**src/rtl/regfile_sb_pkg.sv**
```systemverilog
// Shared defaults for the calculator-datapath register file.
// Holds the default geometry and build options that the top and the
// scoreboard take as parameter defaults, so every user agrees on one set.
package regfile_sb_pkg;

  localparam int DEF_WIDTH   = 16;
  localparam int DEF_NREG    = 4;
  localparam int DEF_AW      = 2;
  localparam bit DEF_ZERO_R0 = 1'b0;
  localparam bit DEF_BYPASS  = 1'b1;

endpackage

```
**src/rtl/regfile_sb_score.sv**
```systemverilog
// Busy scoreboard for regfile_sb.
// Tracks issued-but-unwritten destinations, keeps a registered popcount of
// them, and raises a combinational stall for RAW (read ports) and WAW
// (issue port) hazards.
// Ports:
//   ck, res          clock (rising) / async active-low reset
//   rsel_a/b, use_a/b read selects and operand-needed qualifiers
//   wsel, we         write select / write enable (active-low)
//   isel, iss        issue destination / issue strobe (active-low)
//   stall            hazard, issue must be held
//   busy, nbusy      registered busy vector and its popcount
module regfile_sb_score
  import regfile_sb_pkg::*;
#(
  parameter int NREG    = DEF_NREG,
  parameter int AW      = DEF_AW,
  parameter bit ZERO_R0 = DEF_ZERO_R0,
  parameter bit BYPASS  = DEF_BYPASS
) (
  input  logic            ck,
  input  logic            res,
  input  logic [AW-1:0]   rsel_a,
  input  logic [AW-1:0]   rsel_b,
  input  logic            use_a,
  input  logic            use_b,
  input  logic [AW-1:0]   wsel,
  input  logic            we,
  input  logic [AW-1:0]   isel,
  input  logic            iss,
  output logic            stall,
  output logic [NREG-1:0] busy,
  output logic [AW:0]     nbusy
);

  logic            wr, eff_a, eff_b, waw, accept;
  logic [NREG-1:0] busy_nxt;
  logic [AW:0]     cnt_nxt;

  assign wr = ~we;

  // A same-cycle write to the selected register satisfies the read only
  // when the value is forwarded; otherwise the read still sees stale data.
  assign eff_a = busy[rsel_a] & ~(BYPASS & wr & (wsel == rsel_a));
  assign eff_b = busy[rsel_b] & ~(BYPASS & wr & (wsel == rsel_b));

  // WAW: the pending result lands this very cycle, so reissuing is safe.
  assign waw    = ~iss & busy[isel] & ~(wr & (wsel == isel));
  assign stall  = (use_a & eff_a) | (use_b & eff_b) | waw;
  assign accept = ~iss & ~stall;

  always_comb begin
    busy_nxt = busy;
    cnt_nxt  = '0;
    for (int i = 0; i < NREG; i++) begin
      if (wr && wsel == AW'(i))     busy_nxt[i] = 1'b0;
      // set after clear: a new issue outranks the completing write
      if (accept && isel == AW'(i)) busy_nxt[i] = 1'b1;
      if (ZERO_R0 && i == 0)        busy_nxt[i] = 1'b0;
      cnt_nxt = cnt_nxt + {{AW{1'b0}}, busy_nxt[i]};
    end
  end

  // count registered alongside busy so it never lags the vector
  always_ff @(posedge ck or negedge res) begin
    if (!res) begin
      busy  <= '0;
      nbusy <= '0;
    end else begin
      busy  <= busy_nxt;
      nbusy <= cnt_nxt;
    end
  end

endmodule

```
**src/rtl/regfile_sb.sv**
```systemverilog
// 2-read / 1-write register file with busy scoreboard.
// Storage, write decode, combinational read muxes and write-to-read bypass
// live here; hazard tracking is in regfile_sb_score.
// Ports:
//   ck, res          clock (rising) / async active-low reset
//   rsel_a/b, q_a/b  read selects and data (0-cycle)
//   use_a/b          operand-needed qualifiers for stall
//   wsel, d, we      write select, data, enable (active-low)
//   isel, iss        issue destination / strobe (active-low)
//   stall, busy, nbusy  scoreboard outputs
module regfile_sb
  import regfile_sb_pkg::*;
#(
  parameter int WIDTH   = DEF_WIDTH,
  parameter int NREG    = DEF_NREG,
  parameter int AW      = DEF_AW,
  parameter bit ZERO_R0 = DEF_ZERO_R0,
  parameter bit BYPASS  = DEF_BYPASS
) (
  input  logic             ck,
  input  logic             res,
  input  logic [AW-1:0]    rsel_a,
  input  logic [AW-1:0]    rsel_b,
  input  logic             use_a,
  input  logic             use_b,
  output logic [WIDTH-1:0] q_a,
  output logic [WIDTH-1:0] q_b,
  input  logic [AW-1:0]    wsel,
  input  logic [WIDTH-1:0] d,
  input  logic             we,
  input  logic [AW-1:0]    isel,
  input  logic             iss,
  output logic             stall,
  output logic [NREG-1:0]  busy,
  output logic [AW:0]      nbusy
);

  logic [NREG-1:0][WIDTH-1:0] rf;
  logic [1:0][AW-1:0]         rsel;
  logic [1:0][WIDTH-1:0]      q;

  always_ff @(posedge ck or negedge res) begin
    if (!res)                                   rf <= '0;
    else if (!we && !(ZERO_R0 && wsel == '0))   rf[wsel] <= d;
  end

  assign rsel = {rsel_b, rsel_a};

  // hardwired-zero r0 overrides the bypass path
  for (genvar p = 0; p < 2; p++) begin : g_rd
    always_comb begin
      q[p] = rf[rsel[p]];
      if (BYPASS && !we && wsel == rsel[p]) q[p] = d;
      if (ZERO_R0 && rsel[p] == '0)         q[p] = '0;
    end
  end

  assign q_a = q[0];
  assign q_b = q[1];

  regfile_sb_score #(
    .NREG(NREG), .AW(AW), .ZERO_R0(ZERO_R0), .BYPASS(BYPASS)
  ) u_score (
    .ck(ck), .res(res),
    .rsel_a(rsel_a), .rsel_b(rsel_b), .use_a(use_a), .use_b(use_b),
    .wsel(wsel), .we(we), .isel(isel), .iss(iss),
    .stall(stall), .busy(busy), .nbusy(nbusy)
  );

endmodule

```
**config.mk**
```make
export PLATFORM = ihp-sg13g2
export DESIGN_NAME = regfile_sb
export DESIGN_NICKNAME = d
export VERILOG_FILES = /design/src/rtl/regfile_sb_pkg.sv /design/src/rtl/regfile_sb_score.sv /design/src/rtl/regfile_sb.sv
export SDC_FILE = /design/constraint.sdc
export NUM_CORES = 1
export LEC_CHECK = 0
export BUFFER_PORTS_ARGS = -buffer_cell sg13g2_buf_2
export CORE_UTILIZATION = 29
export DETAILED_ROUTE_END_ITERATION = 8
export SYNTH_ARGS = -nofsm -noshare
export SYNTH_HDL_FRONTEND = slang
export SYNTH_SLANG_ARGS = --single-unit
```
**constraint.sdc**
```tcl
create_clock -name ck -period 1.8 [get_ports ck]
set_clock_uncertainty 0.1 [all_clocks]
set_input_delay 0.45 -clock ck [delete_from_list [all_inputs] [get_ports ck]]
set_output_delay 0.45 -clock ck [all_outputs]
set_load 0.005 [all_outputs]
```
==> results of run 1 <==
## per-stage QoR
step,instances,hold WS [ps],util
floorplan,300,209,-
finish,433,229,0.371
global route,433,241,0.371
CTS,426,231,0.366
global placement,398,219,0.330
detailed placement,398,222,0.330
## metal layers
metal,global-route usage,wire [µm]
Metal5,0,0
Metal2,0.134,8590
Metal3,0.0914,7210
Metal4,0.00159,212
## area by class of cell
type                            instances  area (µm²)  share of cell area
Timing Repair Buffer                  136        1500               0.156
Clock inverter                          9        49.0             0.00513
Inverter                                5        27.2             0.00285
Multi-Input combinational cell        195        3760               0.393
Clock buffer                           17         749              0.0784
Sequential cell                        71        3480               0.364
## timing repair
item / CTS / global route
endpoints found under the setup margin: 26 / 32
endpoints found under the hold margin: 0 / 0
hold buffers: 0 / 0
pin swaps: 5 / 5
setup buffers: 2 / 7
gates resized for setup: 12 / 7
## final timing paths
| path | end | slack [ps] | cells past startpoint | startpoint |
|---|---|---|---|---|
| max in group asynchronous | rf[8]$_DFFE_PN0P_ | 850 | 3 | res |
| min in group asynchronous | rf[4]$_DFFE_PN0P_ | 420 | 2 | res |
| setup reg to reg | u_score.nbusy[0]$_DFF_PN0_ | 330 | 7 | u_score.busy[2]$_DFF_PN0_ |
| hold reg to reg | rf[16]$_DFFE_PN0P_ | 230 | 1 | rf[16]$_DFFE_PN0P_ |
| setup / recovery | q_b[12] | 20 | 7 | rsel_b[1] |
| hold / removal | rf[16]$_DFFE_PN0P_ | 230 | 1 | rf[16]$_DFFE_PN0P_ |
## sequential cells by signal, indices dropped and copies added (netlist names)
name / cells
u_score.nbusy: 3
u_score.busy: 4
rf: 64
## logic make-up (layout without fill, tap and decap cells)
kind of cell	count (synthesis)	count (layout)	synth area share
xor+xnor	7	7	0.0132
buf+inv	34	167	0.0574
compound gates	17	17	0.0234
simple gates	39	39	0.0499
flops	71	71	0.453
mux	132	132	0.403
## cell usage in the layout, fill, tap and decap left out, drive strengths merged, types with 4 or more instances in the layout
| master | count |
|---|---|
| a21oi | 4 |
| buf | 153 |
| dfrbpq | 71 |
| inv | 14 |
| mux2 | 97 |
| mux4 | 35 |
| nand2 | 8 |
| nand2b | 5 |
| nand3b | 4 |
| nor2 | 4 |
| o21ai | 7 |
| xor2 | 7 |
## power groups by stage
stage          logic (mW)  registers, mW  clock network, mW
4_1_cts              1.09           2.69               1.92
3_3_place_gp         1.07           2.69                  0
6_report             1.09           2.69               1.90
5_1_grt              1.20           2.72               1.99
2_1_floorplan       0.709           2.65                  0
3_5_place_dp         1.08           2.70                  0
==> impl_metrics.env, run 1 <==
export IMPL_grt_pass1_vias=3304
export IMPL_setup_worst_path_start_class="input port"
export IMPL_grt_overflow_total=0
export IMPL_tritoncts_num_buffers=17
export IMPL_globalplace_congestion=0.509
export IMPL_p_total_mw=5.69
export IMPL_clock_tree_htree_level_count=4
export IMPL_chipWidth_um=198
export IMPL_avgViaCountPerCell=6.65
export IMPL_synth_most_common_cell="sg13g2_mux2_1"
export IMPL_synth_top_flop_cell="sg13g2_dfrbpq_1"
export IMPL_ys_seq_area_frac=0.453
export IMPL_num_nets_final=456
export IMPL_cts_reportedPaths_clkPinSlew_ps=30
export IMPL_share_seq_of_total_power=0.473
export IMPL_mappedNetlistArea_mm2=0.00768
export IMPL_wirelength_um=16000
export IMPL_crit_slowest_cell="sg13g2_mux2_1"
export IMPL_p_r_area_growth_vs_syn_pct=24.5
export IMPL_worstPathRequired_ps=1250
export IMPL_ys_seq_elements=71
export IMPL_power_share_switching=0.199
export IMPL_dieHeight_um=198
export IMPL_hp_class="register to register"
export IMPL_min_period_ps=1780
export IMPL_yosysUniqueCellTypes=29
export IMPL_detail_route_first_pass_iterations=4
export IMPL_postSynthNetCount=330
export IMPL_layout_cell_area_non_filler_mm2=0.00956
export IMPL_rows=42
export IMPL_netlist_top_cells_count="sg13g2_mux2_1, sg13g2_dfrbpq_1, sg13g2_mux4_1, sg13g2_buf_1, sg13g2_nand2_1"
export IMPL_drt_initial_drc_count=139
export IMPL_period_share=0.992
export IMPL_wire_length_of_the_first_global_routing_pass_um=24400
export IMPL_cts_tree="done"
export IMPL_tns_ps=0
export IMPL_cts_path_max_buffers=2
export IMPL_netlist_top_cell_by_area="sg13g2_dfrbpq_1"
export IMPL_timing_fmax_mhz=560
export IMPL_clk_pwr_share=0.335
export IMPL_pin_count_of_the_biggest_net_entering_global_routing=17
export IMPL_power_internal_mw=4.55
export IMPL_synth_area_top_cells="sg13g2_dfrbpq_1, sg13g2_mux2_1, sg13g2_mux4_1"
export IMPL_post_synth_top_area_share=0.453
export IMPL_timing_max_cap_violations=0
export IMPL_critPathBufInv=4
export IMPL_vias=2879
export IMPL_dp_slack_ps=-81.8
export IMPL_number_of_tap_cells_inserted=0
export IMPL_slew_headroom=0.877
export IMPL_share_comb_of_total_power=0.192
export IMPL_drive_above_1_share=0.259
export IMPL_critical_path_top_delay_family="buffers and inverters"
export IMPL_slew_violations=0
export IMPL_post_dp_cell_area_mm2=0.00851
export IMPL_power_per_cell_area_mw_per_mm2=595
export IMPL_rsz0062_at_grt="yes"
export IMPL_worst_path_largest_cell_delay_ps=170
export IMPL_cellLeakagePower_nw=1100
export IMPL_drt_wirelength_per_cell_um=37.0
export IMPL_cts_root_buffer="sg13g2_buf_8"
export IMPL_detailed_place_hpwl_um=12200
export IMPL_final_critical_path_setup_slack_ps=15.3
export IMPL_die_area_mm2=0.0391
export IMPL_drv_fanout=1
export IMPL_final_antenna_net_count=0
export IMPL_design_portCount=70
export IMPL_track_usage=0.0556
export IMPL_core_area_mm2=0.0258
export IMPL_portBuffers=69
export IMPL_final_antenna_diode_count=0
export IMPL_worst_ep_arrival_time_ps=1230
export IMPL_timing_critical_path_cells="buf_16 -> xor2_1 -> nor3_2 -> buf_2 -> buf_8 -> mux2_1 -> buf_2"
export IMPL_drc=0
export IMPL_synth_warn=1
export IMPL_clock_sink_count=71
export IMPL_fillerInstances=1543
export IMPL_max_vdd_ir_drop_v=0.00904
export IMPL_setup_violations_final=0
export IMPL_effective_utilization_at_floorplan=0.298
export IMPL_syn_mean_instance_area_um2=25.6
export IMPL_timing_worst_setup_path_type="input port to output port"
export IMPL_cp_end_kind="output port"
export IMPL_antenna_found_initial=0
export IMPL_clk_insertion_delay_late_ps=290
export IMPL_p_sw_mw=1.13
export IMPL_failing_checks="fanout limit"
export IMPL_run_status="complete, but fails checks"
export IMPL_syn_instance_count=300
export IMPL_critPathMostFrequentCell="sg13g2_buf_2"
export IMPL_hold_violations=0
export IMPL_tightestPinTransition_ps=308
export IMPL_worst_path_max_fanout=6
No activity file was read; power rests on OpenSTA's default activity.
==> run 2, diff against run 1 <==
--- a/config.mk
+++ b/config.mk
@@ -8,6 +8,7 @@
 export BUFFER_PORTS_ARGS = -buffer_cell sg13g2_buf_2
 export CORE_UTILIZATION = 29
 export DETAILED_ROUTE_END_ITERATION = 8
+export REMOVE_ABC_BUFFERS = 1
 export SYNTH_ARGS = -nofsm -noshare
 export SYNTH_HDL_FRONTEND = slang
 export SYNTH_SLANG_ARGS = --single-unit
==> run 2 against run 1 <==
Against the previous run: the run still ends with fanout limit unresolved; wire length increased by 1.3%; cell area up 1.7%; fmax increased by 1.3%; register-to-register slack hardly changed; critical path type unchanged.
==> impl_metrics.env, run 2 (synthesized netlist as in run 1, its figures left out) <==
export IMPL_period_share=0.978
export IMPL_num_nets_final=454
export IMPL_p_sw_mw=1.14
export IMPL_cts_path_max_buffers=2
export IMPL_biggestRegsByFlops="rf x64, u_score.busy x4, u_score.nbusy x3"
export IMPL_failing_checks="fanout limit"
export IMPL_slew_violations=0
export IMPL_wirelength_um=16200
export IMPL_drive_above_1_share=0.274
export IMPL_share_seq_of_total_power=0.472
export IMPL_power_per_cell_area_mw_per_mm2=587
export IMPL_track_usage=0.0570
export IMPL_slew_headroom=0.856
export IMPL_p_r_area_growth_vs_syn_pct=26.5
export IMPL_antenna_found_initial=0
export IMPL_critPathBufInv=4
export IMPL_clock_tree_htree_level_count=4
export IMPL_avgViaCountPerCell=6.63
export IMPL_min_period_ps=1760
export IMPL_design_portCount=70
export IMPL_setup_violations_final=0
export IMPL_drt_wirelength_per_cell_um=37.6
export IMPL_grt_overflow_total=0
export IMPL_run_status="complete, but fails checks"
export IMPL_clock_sink_count=71
export IMPL_cts_reportedPaths_clkPinSlew_ps=30
export IMPL_drt_initial_drc_count=100
export IMPL_hold_violations=0
export IMPL_tritoncts_num_buffers=17
export IMPL_portBuffers=69
export IMPL_grt_pass1_vias=3271
export IMPL_cp_end_kind="output port"
export IMPL_drc=0
export IMPL_timing_worst_setup_path_type="input port to output port"
export IMPL_rsz0062_at_grt="yes"
export IMPL_critical_path_top_delay_family="buffers and inverters"
export IMPL_cts_root_buffer="sg13g2_buf_8"
export IMPL_clk_insertion_delay_late_ps=290
export IMPL_cts_tree="done"
export IMPL_timing_critical_path_cells="buf_16 -> xor2_1 -> nor3_2 -> buf_8 -> buf_4 -> mux2_1 -> buf_2"
export IMPL_largest_register="rf"
export IMPL_mostFrequentLayoutCell="sg13g2_mux2_1"
export IMPL_chipWidth_um=198
export IMPL_detail_route_first_pass_iterations=4
export IMPL_effective_utilization_at_floorplan=0.298
export IMPL_dieHeight_um=198
export IMPL_drv_fanout=1
export IMPL_worst_path_max_fanout=4
export IMPL_p_total_mw=5.71
export IMPL_die_area_mm2=0.0391
export IMPL_whs_ps=229
export IMPL_non_filler_instance_count_after_layout=431
export IMPL_rows=42
export IMPL_setup_worst_path_start_class="input port"
export IMPL_timing_max_cap_violations=0
export IMPL_crit_slowest_cell="sg13g2_mux2_1"
export IMPL_cellLeakagePower_nw=1090
export IMPL_final_antenna_diode_count=0
export IMPL_max_reg_flops=64
export IMPL_worstPathRequired_ps=1250
export IMPL_globalplace_congestion=0.505
export IMPL_final_cell_mix="sg13g2_mux2_1, sg13g2_dfrbpq_1, sg13g2_buf_2"
export IMPL_timing_fmax_mhz=568
export IMPL_power_internal_mw=4.57
export IMPL_power_share_switching=0.200
export IMPL_share_comb_of_total_power=0.195
export IMPL_clk_pwr_share=0.333
export IMPL_dpl_cell_count=402
export IMPL_hp_class="register to register"
export IMPL_detailed_place_hpwl_um=12500
export IMPL_number_of_tap_cells_inserted=0
export IMPL_wire_length_of_the_first_global_routing_pass_um=24500
export IMPL_worst_path_largest_cell_delay_ps=160
export IMPL_final_antenna_net_count=0
export IMPL_tightestPinTransition_ps=362
export IMPL_pin_count_of_the_biggest_net_entering_global_routing=17
export IMPL_core_area_mm2=0.0258
export IMPL_max_vdd_ir_drop_v=0.00776
export IMPL_vias=2858
export IMPL_worst_ep_arrival_time_ps=1210
run 2: cell count changes in the layout (fill, tap and decap cells not counted), sizes merged:
cell	delta
buf	-2
run 2: power by group through the flow:
stage               Combinational, mW  Clock [mW]  Sequential (mW)
floorplan                       0.622           0             2.66
global placement                 1.06           0             2.69
detailed placement               1.08           0             2.71
CTS                              1.11        1.92             2.69
global route                     1.21        1.98             2.72
finish                           1.11        1.90             2.69
run 2: metrics by stage:
step                utilization  area [µm²]  setup slack (ps)  TNS, ps
floorplan                     -        7260              -340    -1210
global placement          0.333        8570              -181    -5760
detailed placement        0.333        8570              -180    -5370
CTS                       0.370        9540             0.589        0
global route              0.377        9710             -50.6     -225
finish                    0.377        9710              38.9        0
run 2: routing by layer:
| metal | wire [µm] | track usage | vias to the layer above |
|---|---|---|---|
| Metal2 | 8630 | 0.135 | 1348 |
| Metal1 | - | - | 1488 |
| Metal4 | 117 | 0.000907 | 0 |
| Metal5 | 0 | 0 | - |
| Metal3 | 7470 | 0.0959 | 22 |
run 2: worst paths after layout:
path | startpoint | end | slack, ps | cells after the start
max in group asynchronous | res | rf[62]$_DFFE_PN0P_ | 810 | 3
min | rf[47]$_DFFE_PN0P_ | rf[47]$_DFFE_PN0P_ | 230 | 1
min in group asynchronous | res | rf[49]$_DFFE_PN0P_ | 300 | 1
min reg2reg | rf[47]$_DFFE_PN0P_ | rf[47]$_DFFE_PN0P_ | 230 | 1
max reg2reg | u_score.busy[2]$_DFF_PN0_ | u_score.nbusy[0]$_DFF_PN0_ | 330 | 7
max | rsel_b[1] | q_b[6] | 40 | 7
run 2: layout make-up:
type | instances | area, µm²
clock inverter | 9 | 49.0
inverter | 5 | 27.2
fill | 1571 | 16000
timing repair buffer | 134 | 1650
sequential | 71 | 3480
clock buffer | 17 | 749
multi-input combinational | 195 | 3760
run 2: timing repair:
item | in CTS | in global routing
pin swaps | 6 | 8
setup buffers | 3 | 1
gates resized for setup | 18 | 12
setup endpoints to repair | 33 | 31
hold buffers | 0 | 0
==> run 3, diff against run 2 <==
--- a/config.mk
+++ b/config.mk
@@ -8,7 +8,10 @@
 export BUFFER_PORTS_ARGS = -buffer_cell sg13g2_buf_2
 export CORE_UTILIZATION = 29
 export DETAILED_ROUTE_END_ITERATION = 8
+export RECOVER_POWER = 25
 export REMOVE_ABC_BUFFERS = 1
+export SKIP_LAST_GASP = 1
+export SLEW_MARGIN = 20
 export SYNTH_ARGS = -nofsm -noshare
 export SYNTH_HDL_FRONTEND = slang
 export SYNTH_SLANG_ARGS = --single-unit
==> run 3 against run 2 <==
Against the previous run: the flow still finishes with violations (fanout limit); power fell by 0.10%; critical endpoint is now q_a[15]; first-iteration DRC count increased by 10%; global-route usage about the same; utilization is 0.21 points lower; wire length barely moved; fmax about the same; non-clock buffer count stayed put; cell count did not move; register-to-register slack barely moved; count of clock-buffer cells in the layout did not move; cell area down 0.56%; clock power about the same.
==> impl_metrics.env, run 3 (synthesized netlist as in run 1, its figures left out) <==
export IMPL_fillerInstances=1574
export IMPL_die_area_mm2=0.0391
export IMPL_avgViaCountPerCell=6.64
export IMPL_final_cell_mix="sg13g2_mux2_1, sg13g2_dfrbpq_1, sg13g2_buf_2"
export IMPL_drive_above_1_share=0.267
export IMPL_period_share=0.978
export IMPL_vias=2860
export IMPL_grt_use_metal2=0.135
export IMPL_antenna_found_initial=0
export IMPL_cp_depth=6
export IMPL_slew_headroom=0.858
export IMPL_run_status="complete, but fails checks"
export IMPL_drc=0
export IMPL_whs_ps=229
export IMPL_critical_path_reg2reg_startpoint="u_score.busy[2]$_DFF_PN0_"
export IMPL_cp_end_kind="output port"
export IMPL_clock_sink_count=71
export IMPL_biggestRegsByFlops="rf x64, u_score.busy x4, u_score.nbusy x3"
export IMPL_core_area_mm2=0.0258
export IMPL_timing_worst_setup_path_type="input port to output port"
export IMPL_p_r_area_growth_vs_syn_pct=25.8
export IMPL_power_per_cell_area_mw_per_mm2=590
export IMPL_critPathMostFrequentCell="sg13g2_buf_8"
export IMPL_setup_violations_final=0
export IMPL_detailed_place_hpwl_um=12500
export IMPL_slew_violations=0
export IMPL_grt_metal3_usage=0.0957
export IMPL_reg2reg_slack_ps=340
export IMPL_clk_insertion_delay_late_ps=290
export IMPL_routed_wl_metal4_um=168
export IMPL_grt_overflow_total=0
export IMPL_wirelength_um=16200
export IMPL_whs_endpoint="rf[47]$_DFFE_PN0P_"
export IMPL_worst_r2r_cell_count=7
export IMPL_min_period_ps=1760
export IMPL_timing_critical_path_cells="buf_4 -> buf_8 -> buf_8 -> mux4_1 -> mux2_1 -> buf_2"
export IMPL_length_of_routed_wiring_on_metal2_um=8560
export IMPL_num_nets_final=454
export IMPL_detail_route_first_pass_iterations=4
export IMPL_drv_fanout=1
export IMPL_critical_path_startpoint="rsel_a[0]"
export IMPL_tightestPinTransition_ps=355
export IMPL_max_vdd_ir_drop_v=0.00779
export IMPL_hp_class="register to register"
export IMPL_p_total_mw=5.70
export IMPL_rows=42
export IMPL_worst_path_max_fanout=7
export IMPL_chipWidth_um=198
export IMPL_critical_path_top_delay_family="multiplexers"
export IMPL_cts_reportedPaths_clkPinSlew_ps=30
export IMPL_globalplace_congestion=0.505
export IMPL_crit_slowest_cell="sg13g2_mux4_1"
export IMPL_largest_register="rf"
export IMPL_number_of_tap_cells_inserted=0
export IMPL_worst_hold_path_cells=1
export IMPL_cts_path_max_buffers=2
export IMPL_design_portCount=70
export IMPL_failing_checks="fanout limit"
export IMPL_final_antenna_net_count=0
export IMPL_track_usage=0.0569
export IMPL_hold_path_startpoint="rf[47]$_DFFE_PN0P_"
export IMPL_worst_path_largest_cell_delay_ps=250
export IMPL_cts_tree="done"
export IMPL_hold_violations=0
export IMPL_rsz0062_at_grt="yes"
export IMPL_max_reg_flops=64
export IMPL_wire_length_of_the_first_global_routing_pass_um=24500
export IMPL_effective_utilization_at_floorplan=0.298
export IMPL_metal3RoutedLength_um=7480
export IMPL_busiest_layer="Metal2"
export IMPL_critPathBufInv=4
export IMPL_mostFrequentLayoutCell="sg13g2_mux2_1"
export IMPL_timing_max_cap_violations=0
export IMPL_metal4_usage_grt=0.000907
export IMPL_timing_fmax_mhz=568
export IMPL_worst_ep_arrival_time_ps=1210
export IMPL_drt_initial_drc_count=110
export IMPL_critical_path_reg2reg_endpoint="u_score.nbusy[0]$_DFF_PN0_"
export IMPL_grt_pass1_vias=3270
export IMPL_cts_root_buffer="sg13g2_buf_8"
export IMPL_drt_wirelength_per_cell_um=37.6
export IMPL_tritoncts_num_buffers=17
export IMPL_final_antenna_diode_count=0
export IMPL_setup_worst_path_start_class="input port"
export IMPL_cellLeakagePower_nw=1090
export IMPL_portBuffers=69
export IMPL_clock_tree_htree_level_count=4
export IMPL_dieHeight_um=198
export IMPL_pin_count_of_the_biggest_net_entering_global_routing=17
export IMPL_worstPathRequired_ps=1250
-- run 3: cell count changes in the layout (fill, tap and decap cells not counted) --
cell           previous run  this run
sg13g2_buf_1             35        38
sg13g2_buf_16            23        21
sg13g2_buf_2             70        68
sg13g2_buf_4              8         7
sg13g2_buf_8             15        17
-- run 3: cell type report --
class / instances / area, µm² / share of cell area
Clock buffer: 17 / 749 / 0.0776
Timing Repair Buffer: 134 / 1600 / 0.165
Inverter: 5 / 27.2 / 0.00282
Clock inverter: 9 / 49.0 / 0.00507
Multi-Input combinational cell: 195 / 3760 / 0.389
Sequential cell: 71 / 3480 / 0.360
-- run 3: repair_timing --
action	in CTS	in global routing
setup buffers	3	1
pin swaps	6	9
resized for setup	15	13
setup endpoints to repair	33	33
hold buffers	0	0
-- run 3: how the worst max path moves through the flow --
stage,to
3_5_place_dp,q_b[11]
2_1_floorplan,u_score.nbusy[1]$_DFF_PN0_
5_1_grt,stall
3_3_place_gp,q_b[11]
6_report,q_a[15]
4_1_cts,stall
-- run 3: stage by stage --
stage | area, µm² | utilization | cells | setup slack, ps | TNS (ps)
floorplan | 7260 | - | 271 | -340 | -1210
global placement | 8570 | 0.333 | 402 | -181 | -5760
detailed placement | 8570 | 0.333 | 402 | -180 | -5370
CTS | 9490 | 0.369 | 430 | -26.4 | -29.7
global route | 9660 | 0.375 | 431 | -47.1 | -176
finish | 9660 | 0.375 | 431 | 38.9 | 0
-- run 3: layer usage --
metal / share of wire / up-vias
Metal1: - / 1489
Metal2: 0.53 / 1348
Metal3: 0.46 / 23
Metal4: 0.010 / 0
Metal5: 0 / -
-- run 3: power breakdown --
group / internal [mW] / switching (mW)
Sequential: 2.53 / 0.166
Clock: 1.34 / 0.556
Combinational: 0.690 / 0.416
